`config.mk`:
```
export PLATFORM = ihp-sg13g2
export DESIGN_NAME = mux_src_arbiter
export DESIGN_NICKNAME = d
export VERILOG_FILES = /design/src/rtl/mux_src_arbiter.sv
export SDC_FILE = /design/constraint.sdc
export NUM_CORES = 1
export LEC_CHECK = 0
export BUFFER_PORTS_ARGS = -buffer_cell sg13g2_buf_2
export CAP_MARGIN = 20
export CORE_AREA = 30 30 93 96
export CTS_CLUSTER_DIAMETER = 100
export DETAILED_ROUTE_END_ITERATION = 6
export DIE_AREA = 0 0 123 126
export GPL_TIMING_DRIVEN = 0
export PLACE_DENSITY = 0.73
export SYNTH_ARGS = -nofsm -noshare
export SYNTH_HDL_FRONTEND = slang
export SYNTH_SLANG_ARGS = --single-unit
```
`constraint.sdc`:
```
create_clock -name clock -period 1.4 [get_ports clock]
set_input_delay 0.21 -clock clock [delete_from_list [all_inputs] [get_ports clock]]
set_output_delay 0.21 -clock clock [all_outputs]
set_load 0.05 [all_outputs]
```
`src/rtl/mux_src_arbiter.sv`:
```
// Round-robin arbiter for two valid/ready sources feeding a 1-entry output slice.
// Optional grant counters are built when MUX_ARB_STATS_EN is defined.
module mux_src_arbiter #(
   parameter int WIDTH = 8,
   parameter int CNT_W = 16
) (
   input  logic             clock,
   input  logic             reset,
   input  logic [WIDTH-1:0] a_data,
   input  logic             a_valid,
   output logic             a_ready,
   input  logic [WIDTH-1:0] b_data,
   input  logic             b_valid,
   output logic             b_ready,
   output logic             control,
   output logic [WIDTH-1:0] out,
   output logic             out_valid,
   input  logic             out_ready,
   output logic [CNT_W-1:0] cnt_a,
   output logic [CNT_W-1:0] cnt_b
);

   // Slice state is carried directly by out_valid.
   localparam logic [0:0] EMPTY = 1'b0;
   localparam logic [0:0] FULL  = 1'b1;

   logic [0:0]       state_q, state_d;
   logic             prio_q, prio_d;
   logic             ctrl_q, ctrl_d;
   logic [WIDTH-1:0] out_q, out_d;
   logic             load;
   logic             grant_a;
   logic             grant_b;

   assign load    = (state_q == EMPTY) | out_ready;
   assign grant_a = a_valid & (~b_valid | ~prio_q);
   assign grant_b = b_valid & (~a_valid |  prio_q);
   assign a_ready = ~reset & load & grant_a;
   assign b_ready = ~reset & load & grant_b;

   always_comb begin
      state_d = state_q;
      prio_d  = prio_q;
      ctrl_d  = ctrl_q;
      out_d   = out_q;
      case (state_q)
         EMPTY: begin
            if (a_ready) begin
               state_d = FULL;
               ctrl_d  = 1'b1;
               out_d   = a_data;
               prio_d  = 1'b1;
            end else if (b_ready) begin
               state_d = FULL;
               ctrl_d  = 1'b0;
               out_d   = b_data;
               prio_d  = 1'b0;
            end else begin
               state_d = EMPTY;
            end
         end
         FULL: begin
            if (out_ready) begin
               if (a_ready) begin
                  ctrl_d = 1'b1;
                  out_d  = a_data;
                  prio_d = 1'b1;
               end else if (b_ready) begin
                  ctrl_d = 1'b0;
                  out_d  = b_data;
                  prio_d = 1'b0;
               end else begin
                  state_d = EMPTY;
               end
            end
         end
         default: state_d = EMPTY;
      endcase
   end

   always_ff @(posedge clock or posedge reset) begin
      if (reset) begin
         state_q <= EMPTY;
         prio_q  <= 1'b0;
         ctrl_q  <= 1'b0;
         out_q   <= '0;
      end else begin
         state_q <= state_d;
         prio_q  <= prio_d;
         ctrl_q  <= ctrl_d;
         out_q   <= out_d;
      end
   end

   assign out_valid = (state_q == FULL);
   assign control   = ctrl_q;
   assign out       = out_q;

`ifdef MUX_ARB_STATS_EN
   logic [CNT_W-1:0] cnt_a_q, cnt_a_d;
   logic [CNT_W-1:0] cnt_b_q, cnt_b_d;

   // Counters saturate at all-ones instead of wrapping.
   always_comb begin
      cnt_a_d = cnt_a_q;
      cnt_b_d = cnt_b_q;
      if (a_ready && (cnt_a_q != '1)) cnt_a_d = cnt_a_q + 1'b1;
      if (b_ready && (cnt_b_q != '1)) cnt_b_d = cnt_b_q + 1'b1;
   end

   always_ff @(posedge clock or posedge reset) begin
      if (reset) begin
         cnt_a_q <= '0;
         cnt_b_q <= '0;
      end else begin
         cnt_a_q <= cnt_a_d;
         cnt_b_q <= cnt_b_d;
      end
   end

   assign cnt_a = cnt_a_q;
   assign cnt_b = cnt_b_q;
`else
   assign cnt_a = '0;
   assign cnt_b = '0;
`endif

endmodule

```
==> results of run 1 <==
[placed cells by master (no fill, tap or decap), drive strengths merged]
cell type and n:
tielo 32, and2 1, a21oi 1, nand2b 1
nand4 1, a21o 1, dfrbpq 11, buf 72
o21ai 2, nand2 4, inv 4, nand3 1
mux2 16
[flip-flops by register name, summed over array words and instances (netlist names)]
| register | flops |
|---|---|
| out | 8 |
| control | 1 |
| out_valid | 1 |
| prio_q | 1 |
[area by class of cell]
cell class	count	share of cell area, %
inverters	3	1.207
clock inverters	1	0.3018
flip-flops and latches	11	29.88
plain buffers	34	14.19
clock buffers	3	1.509
tie cells	32	12.88
repair buffers	35	17.71
multi-input cells	28	22.33
[kinds of logic after synthesis]
group                  after synthesis  share of synthesized area, %
flip-flops                          11                         43.93
other                                1                        0.5917
AO/OA/AOI/OAI                        4                         3.254
buffers and inverters               37                         22.63
multiplexers                        16                         23.67
AND/OR/NAND/NOR                      8                         5.917
[worst reg2reg max path, delay by kind of cell, from the launching register on]
kind / cells / stage delay [ps]
buffers and inverters: 2 / 300
DFF: 1 / 240
muxes: 2 / 340
and+or+nand+nor: 2 / 120
[worst paths after layout]
kind | end | slack [ps] | cells past startpoint
hold / removal | prio_q | 240 | 3
hold reg to reg | out_valid | 330 | 2
max in group asynchronous | out[0] | 980 | 3
setup reg to reg | out[1] | 280 | 6
min in group asynchronous | prio_q | 260 | 2
setup / recovery | a_ready | 110 | 6
[timing repair]
| item | CTS | global route |
|---|---|---|
| hold buffers | 0 | 0 |
| setup buffers | 0 | 0 |
| resized for setup | 2 | 0 |
| setup endpoints to repair | 1 | 0 |
[power groups by stage]
stage	clock, uW	sequential [uW]	combinational [uW]
global route	127	529	394
CTS	116	526	370
floorplan	0	623	181
global placement	0	527	361
finish	114	525	374
detailed placement	0	531	369
[layer usage]
layer	up-vias	part of all wire, %	global-route usage, %
Metal2	262	49	7.888
Metal3	4	50	6.056
Metal1	334	-	-
Metal5	-	0	0
Metal4	0	0.33	0
[per-stage QoR]
step / hold WS (ps) / cells / area, um^2 / power, uW
6_report: 235.1 / 147 / 1804 / 1013
3_5_place_dp: 303.9 / 144 / 1771 / 899.9
2_1_floorplan: 281.6 / 108 / 1452 / 804.3
5_1_grt: 240.7 / 147 / 1804 / 1051
4_1_cts: 241.7 / 147 / 1804 / 1012
3_3_place_gp: 294.3 / 140 / 1742 / 888.5
==> flow_summary.yaml, run 1 <==
placed_design:
  globalplace.congestion: 0.5467
  hpwl_mm: 3.592
  place_ws_ps: -211.8
  port_buffers: 32
setup_path:
  crit_fanout: 8
  cpPeakStageDelay_ps: 220
  startpoint: "prio_q"
  cp.arrival_ps: 1080
  cp-start-kind: "flip-flop"
  path_buf_inv: 4
  cp_top_family: "buffers and inverters"
  crit_type: "reg -> out"
  required_ps: 1190
  endpoint_kind: "output pin"
  slowest_stage: "dfrbpq_1"
  r2r-start: "prio_q"
  crit_chain: "nand2_1, nand4_1, buf_4, buf_1, inv_1, buf_2"
floorplan:
  io_pins: 65
  fp.dieW_um: 123
  die_h_um: 126
  initial_core_util_pct: 30.59
  dieArea_um2: 15500
  core_um2: 4010
  placementRows: 17
  tap_cells: 0
power:
  p_int_uw: 662.1
  pwr-share-comb_pct: 36.9
  pwr-share-seq_pct: 51.8
  switching_share_pct: 34.64
  powerDensity_nw_per_um2: 561.8
  p_clk_share_pct: 11.2
  vdd_drop_max_uv: 1320
  power.leakage_uw: 0.1471
  switchingPower_uw: 351.0
grt:
  overflow: 0
  grt_pass1_vias: 651
  grt_pass1_wl_mm: 5.385
  antenna_found_initial: 0
  track_usage_pct: 3.434
  grt_max_degree: 9
logic_synthesis:
  netlist_area_um2: 1227
  synth_most_common_cell: "buf_1"
  synthFlopType: "dfrbpq_1"
  yosysSeqAreaShare_pct: 43.93
  ys_types: 16
  ys_ff_latch: 11
  synth_cells: 77
  synth_top_cell_by_area: "dfrbpq_1"
  yosysWarnings: 1
  synthTopCellsByCount: "32 x buf_1, 16 x mux2_1, 11 x dfrbpq_1"
  yosysTopAreaCellShare_pct: 43.93
  synth.top_cells.by_area: "dfrbpq_1 44%, mux2_1 24%, buf_1 19%"
  synth_area_per_cell_um2: 15.93
drt:
  wl_per_cell_um: 27.08
  drcViolationCount: 0
  routed-via-count: 600
  wl_metal2_mm: 1.964
  wirelength_mm: 3.981
  first_pass_iters: 4
  drt-initial-drc-count: 26
  via_per_inst: 4.082
  ant_nets: 0
  route.metal4.wl_um: 13
  metal3_length_mm: 2.003
sta:
  setup_tns_ps: 0
  min_period_over_period_pct: 92.37
  drv_fanout: 0
  fin_ws_ps: 106.9
  finalClockSkew_ps: 6.123
  finalHoldViolations: 0
  min_period_ps: 1293
  grt_setup_unrepaired: "no"
  clock.fmax_mhz: 773.3
  worst_slew_pin_slew_ps: 236.4
  finalSetupViolCount: 0
  finalMaxSlewViolations: 0
  slew_headroom_pct: 90.57
hold_path:
  min-delay-start: "a_valid"
  hp-class: "in -> reg"
layout:
  drive_gt1_share_pct: 27.21
  nets: 169
  finish.utilization_pct: 44.98
  n_fill_cell: 254
  area_delta_synth_final_pct: 47.04
  multi_input_area_um2: 402.8
  n_antenna_cell: 0
  seq_area_um2: 538.9
clock_tree:
  cts_tree: "done"
  insertion_delay_ps: 180
  cts_root_buffer: "buf_2"
  cts.sinks: 11
  path_clk_slew_ps: 70
  htree_levels: 1
  cts_buffer_depth: 2
  cts_buffers: 3
run_status:
  status: "complete, no violations"
run:
  max-cap-violations: 0
Note: power is estimated with default switching activity, not from simulation.
==> inputs of run 2 (changes only) <==
Settings changed: GPL_TIMING_DRIVEN 0 to default.
==> flow_summary.yaml, run 2 (same netlist as run 1, synthesis figures left out) <==
clock_tree:
  cts_tree: "done"
  postCtsHoldBufs: 0
  cts.sinks: 11
  cts_buffers: 3
  cts_root_buffer: "buf_2"
  path_clk_slew_ps: 60
  cts_buffer_depth: 2
  cts_resized: 0
  postCtsSetupBuffers: 0
  htree_levels: 1
  insertion_delay_ps: 160
drt:
  first_pass_iters: 3
  wirelength_mm: 3.569
  wl_per_cell_um: 31.58
  route.metal4.wl_um: 6
  metal3_length_mm: 1.962
  via_per_inst: 4.336
  ant_nets: 0
  wl_metal2_mm: 1.600
  drcViolationCount: 0
  drt-initial-drc-count: 26
  routed-via-count: 490
floorplan:
  placementRows: 17
  die_h_um: 126
  tap_cells: 0
  core_um2: 4010
  initial_core_util_pct: 30.59
  dieArea_um2: 15500
  fp.dieW_um: 123
  io_pins: 65
layout:
  final_common_cell: "buf_2"
  n_fill_cell: 266
  drive_gt1_share_pct: 32.74
  area_delta_synth_final_pct: 25.59
  seq_area_um2: 538.9
  largest_register_ffs: 8
  fin_cells: 113
  finish.utilization_pct: 38.42
  n_antenna_cell: 0
  layout_common_cells: "35 x buf_2, 32 x tielo, 16 x mux2_1"
  nets: 135
  multi_input_area_um2: 402.8
power:
  pwr-share-comb_pct: 35.4
  power_uw: 980.5
  vdd_drop_max_uv: 982.9
  pwr-share-seq_pct: 53.3
  p_clk_share_pct: 11.3
  powerDensity_nw_per_um2: 636.5
  power.leakage_uw: 0.1594
  switchingPower_uw: 336.7
  switching_share_pct: 34.34
  p_int_uw: 643.7
placed_design:
  port_buffers: 32
  globalplace.congestion: 0.5540
  dpl.cell_count: 109
  hpwl_mm: 3.279
grt:
  track_usage_pct: 3.067
  antenna_found_initial: 0
  grt_pass1_wl_mm: 4.723
  grt_pass1_vias: 557
  overflow: 0
  grt_max_degree: 9
setup_path:
  startpoint: "out_valid"
  crit_fanout: 4
  required_ps: 1190
  endpoint_kind: "output pin"
  cp.arrival_ps: 790
  crit_type: "reg -> out"
  r2r-start: "out_valid"
  cp-start-kind: "flip-flop"
sta:
  slew_headroom_pct: 90.79
  setup_tns_ps: 0
  finalClockSkew_ps: 2.028
  drv_fanout: 0
  clock.fmax_mhz: 997.5
  grt_setup_unrepaired: "no"
  finalMaxSlewViolations: 0
  finalSetupViolCount: 0
  worst_slew_pin_slew_ps: 231.0
  min_period_over_period_pct: 71.61
  finalHoldViolations: 0
  min_period_ps: 1003
hold_path:
  min-delay-start: "a_valid"
  hp-class: "in -> reg"
run_status:
  status: "complete, no violations"
run:
  max-cap-violations: 0
## run 2: layout make-up
| type | instances | area share [%] |
|---|---|---|
| Timing Repair Buffer | 35 | 20.26 |
| Tie cell | 32 | 15.08 |
| Clock buffer | 3 | 1.767 |
| Inverter | 3 | 1.413 |
| Sequential cell | 11 | 34.98 |
| Multi-Input combinational cell | 28 | 26.15 |
| Clock inverter | 1 | 0.3534 |
## run 2: power by group through the flow
| stage | clock, uW | sequential [uW] | combinational (uW) |
|---|---|---|---|
| floorplan | 0 | 623 | 181 |
| global placement | 0 | 529 | 343 |
| detailed placement | 0 | 531 | 344 |
| CTS | 114 | 523 | 346 |
| global route | 124 | 526 | 367 |
| finish | 111 | 522 | 347 |
## run 2: path summary, 6_finish.rpt
kind                                   to  slack [ps]  depth (start not counted)
worst max-delay path              b_ready         400                          4
worst min-delay path               prio_q         250                          3
worst max register to register     out[3]         400                          5
worst min register to register    control         320                          1
max in group asynchronous       out_valid         840                          3
min in group asynchronous          out[4]         260                          2
## run 2: metrics by stage
stage,cell area (um^2),hold slack (ps),worst slack (ps)
6_report,1540,254.7,397.5
4_1_cts,1540,249.6,388.4
2_1_floorplan,1452,281.6,357.8
3_5_place_dp,1508,304.4,269.6
3_3_place_gp,1508,298.3,303.1
5_1_grt,1540,252.8,321.2
## run 2: critical path: stages, from the launching register on
cell,delay [ps]
dfrbpq_1,200
nand2b_2,50
nand3_1,130
a21oi_1,90
buf_2,160
## run 2: routing by layer
layer / GRT usage, % / vias up / share of wire [%]
Metal1: - / 266 / -
Metal2: 6.274 / 220 / 45
Metal3: 5.988 / 4 / 55
Metal4: 0 / 0 / 0.17
Metal5: 0 / - / 0
==> inputs of run 3 (changes only) <==
Settings changed: ABC_AREA from default to 1, PLACE_DENSITY 0.73 to 0.79.
Clock period 1.4 ns to 0.9 ns, I/O delays scaled along.
==> flow_summary.yaml, run 3 <==
setup_path:
  endpoint_kind: "output pin"
  r2r-start: "out_valid"
  crit_chain: "a21oi_2, nand3_1, buf_2, inv_4, buf_16"
  cp.arrival_ps: 800
  cpPeakStageDelay_ps: 200
  required_ps: 760
  cp_top_family: "buffers and inverters"
  crit_type: "reg -> out"
  slowest_stage: "dfrbpq_2"
  startpoint: "out_valid"
  cp-start-kind: "flip-flop"
  crit_fanout: 3
  path_buf_inv: 3
grt:
  grt_pass1_wl_mm: 5.738
  grt_max_degree: 9
  overflow: 0
  antenna_found_initial: 0
  track_usage_pct: 3.660
  grt_pass1_vias: 719
clock_tree:
  cts_tree: "done"
  cts.sinks: 11
  path_clk_slew_ps: 60
  cts_buffers: 3
  htree_levels: 1
  cts_root_buffer: "buf_2"
  insertion_delay_ps: 160
  cts_buffer_depth: 2
floorplan:
  fp.dieW_um: 123
  dieArea_um2: 15500
  die_h_um: 126
  io_pins: 65
  placementRows: 17
  tap_cells: 0
  initial_core_util_pct: 33.12
  core_um2: 4010
sta:
  finalHoldViolations: 0
  clock.fmax_mhz: 1073
  finalClockSkew_ps: 0.5494
  fin_ws_ps: -32.16
  worst_slew_pin_slew_ps: 120.8
  min_period_over_period_pct: 103.6
  slew_headroom_pct: 95.18
  drv_fanout: 0
  min_period_ps: 932.2
  finalSetupViolCount: 2
  finalMaxSlewViolations: 0
  hold_ws_ps: 199.1
  grt_setup_unrepaired: "yes"
logic_synthesis:
  netlist_area_um2: 1328
  synth.top_cells.by_area: "dfrbpq_1 41%, nand2_1 19%, buf_1 18%"
  synthFlopType: "dfrbpq_1"
  synth_top_cell_by_area: "dfrbpq_1"
  synthTopCellsByCount: "35 x nand2_1, 33 x buf_1, 18 x nand3_1"
  synth_most_common_cell: "nand2_1"
  yosysWarnings: 1
  synth_cells: 111
  ys_types: 12
  synth_area_per_cell_um2: 11.97
  yosysSeqAreaShare_pct: 40.57
  ys_ff_latch: 11
  yosysTopAreaCellShare_pct: 40.57
run:
  max-cap-violations: 0
run_status:
  status: "finished with violations"
  failed_checks: "negative setup slack"
layout:
  multi_input_area_um2: 486.3
  n_fill_cell: 272
  layout_common_cells: "38 x buf_2, 33 x nand2_1, 32 x tielo"
  seq_area_um2: 542.5
  largest_register_ffs: 8
  area_delta_synth_final_pct: 37.29
  n_antenna_cell: 0
  drive_gt1_share_pct: 33.12
  nets: 179
  finish.utilization_pct: 45.48
  final_common_cell: "buf_2"
drt:
  ant_nets: 0
  wirelength_mm: 4.273
  drt-initial-drc-count: 55
  wl_per_cell_um: 27.22
  drcViolationCount: 0
  first_pass_iters: 2
  via_per_inst: 4.325
  routed-via-count: 679
power:
  power.leakage_uw: 0.1429
  powerDensity_nw_per_um2: 994.6
  p_clk_share_pct: 9.3
  switching_share_pct: 37.73
  pwr-share-seq_pct: 49.6
  p_int_uw: 1129
  vdd_drop_max_uv: 8125
  power_uw: 1814
  pwr-share-comb_pct: 41.1
  switchingPower_uw: 684.3
placed_design:
  place_ws_ps: -28.53
  hpwl_mm: 3.724
  globalplace.congestion: 0.5736
  port_buffers: 32
hold_path:
  min-delay-start: "out_ready"
  hp-class: "in -> reg"
## run 3: layout make-up
cell class,instances,share of cell area (%)
inverters,6,2.488
tie cells,32,12.74
clock inverters,1,0.2985
clock buffers,3,1.493
multi-input cells,58,26.67
flip-flops and latches,11,29.75
repair buffers,46,26.57
## run 3: layer usage
metal / track usage [%] / vias up / wire length, um
Metal4: 0 / 0 / 44
Metal1: - / 385 / -
Metal2: 8.605 / 286 / 2153
Metal3: 6.303 / 8 / 2076
Metal5: 0 / - / 0
## run 3: stage by stage
stage                     cells  TNS, ps  area (um^2)
after global routing        157   -605.9         1823
after global placement      148        0         1655
after floorplan             142   -174.1         1559
after CTS                   155   -28.34         1765
final                       157   -39.93         1823
after detailed placement    148   -140.2         1655
## run 3: repair_timing
item                       4_1_cts  5_1_grt
pin swaps                        3        4
setup endpoints to repair        3       11
hold buffers                     0        0
gates cloned                     0        0
setup buffers                    4        3
resized for setup                9        6
## run 3: logic make-up (layout without fill, tap and decap cells)
kind of cell	Yosys count	count (layout)	share of synthesized area, %
simple gates	54	54	32.24
buf+inv	41	56	22.81
flops	11	11	40.57
compound gates	4	4	3.825
other cells	1	32	0.5464
## run 3: worst paths after layout
kind                              to  cells past startpoint  slack, ps
max                          b_ready                      5        -30
min                        out_valid                      4        200
max reg2reg                   out[1]                      7        -10
min reg2reg                   out[7]                      2        300
max in group asynchronous     prio_q                      3        450
min in group asynchronous  out_valid                      2        250
## run 3: power groups by stage
stage               clock, uW  sequential, uW  combinational, uW
floorplan                   0            1120                314
global placement            0             908                690
detailed placement          0             912                696
CTS                       172             902                729
global route              185             910                801
finish                    169             899                745
## run 3: worst min-delay path, delay by kind of cell
kind / cells / cell delay [ps]
and+or+nand+nor: 2 / 100
buffers and inverters: 2 / 90
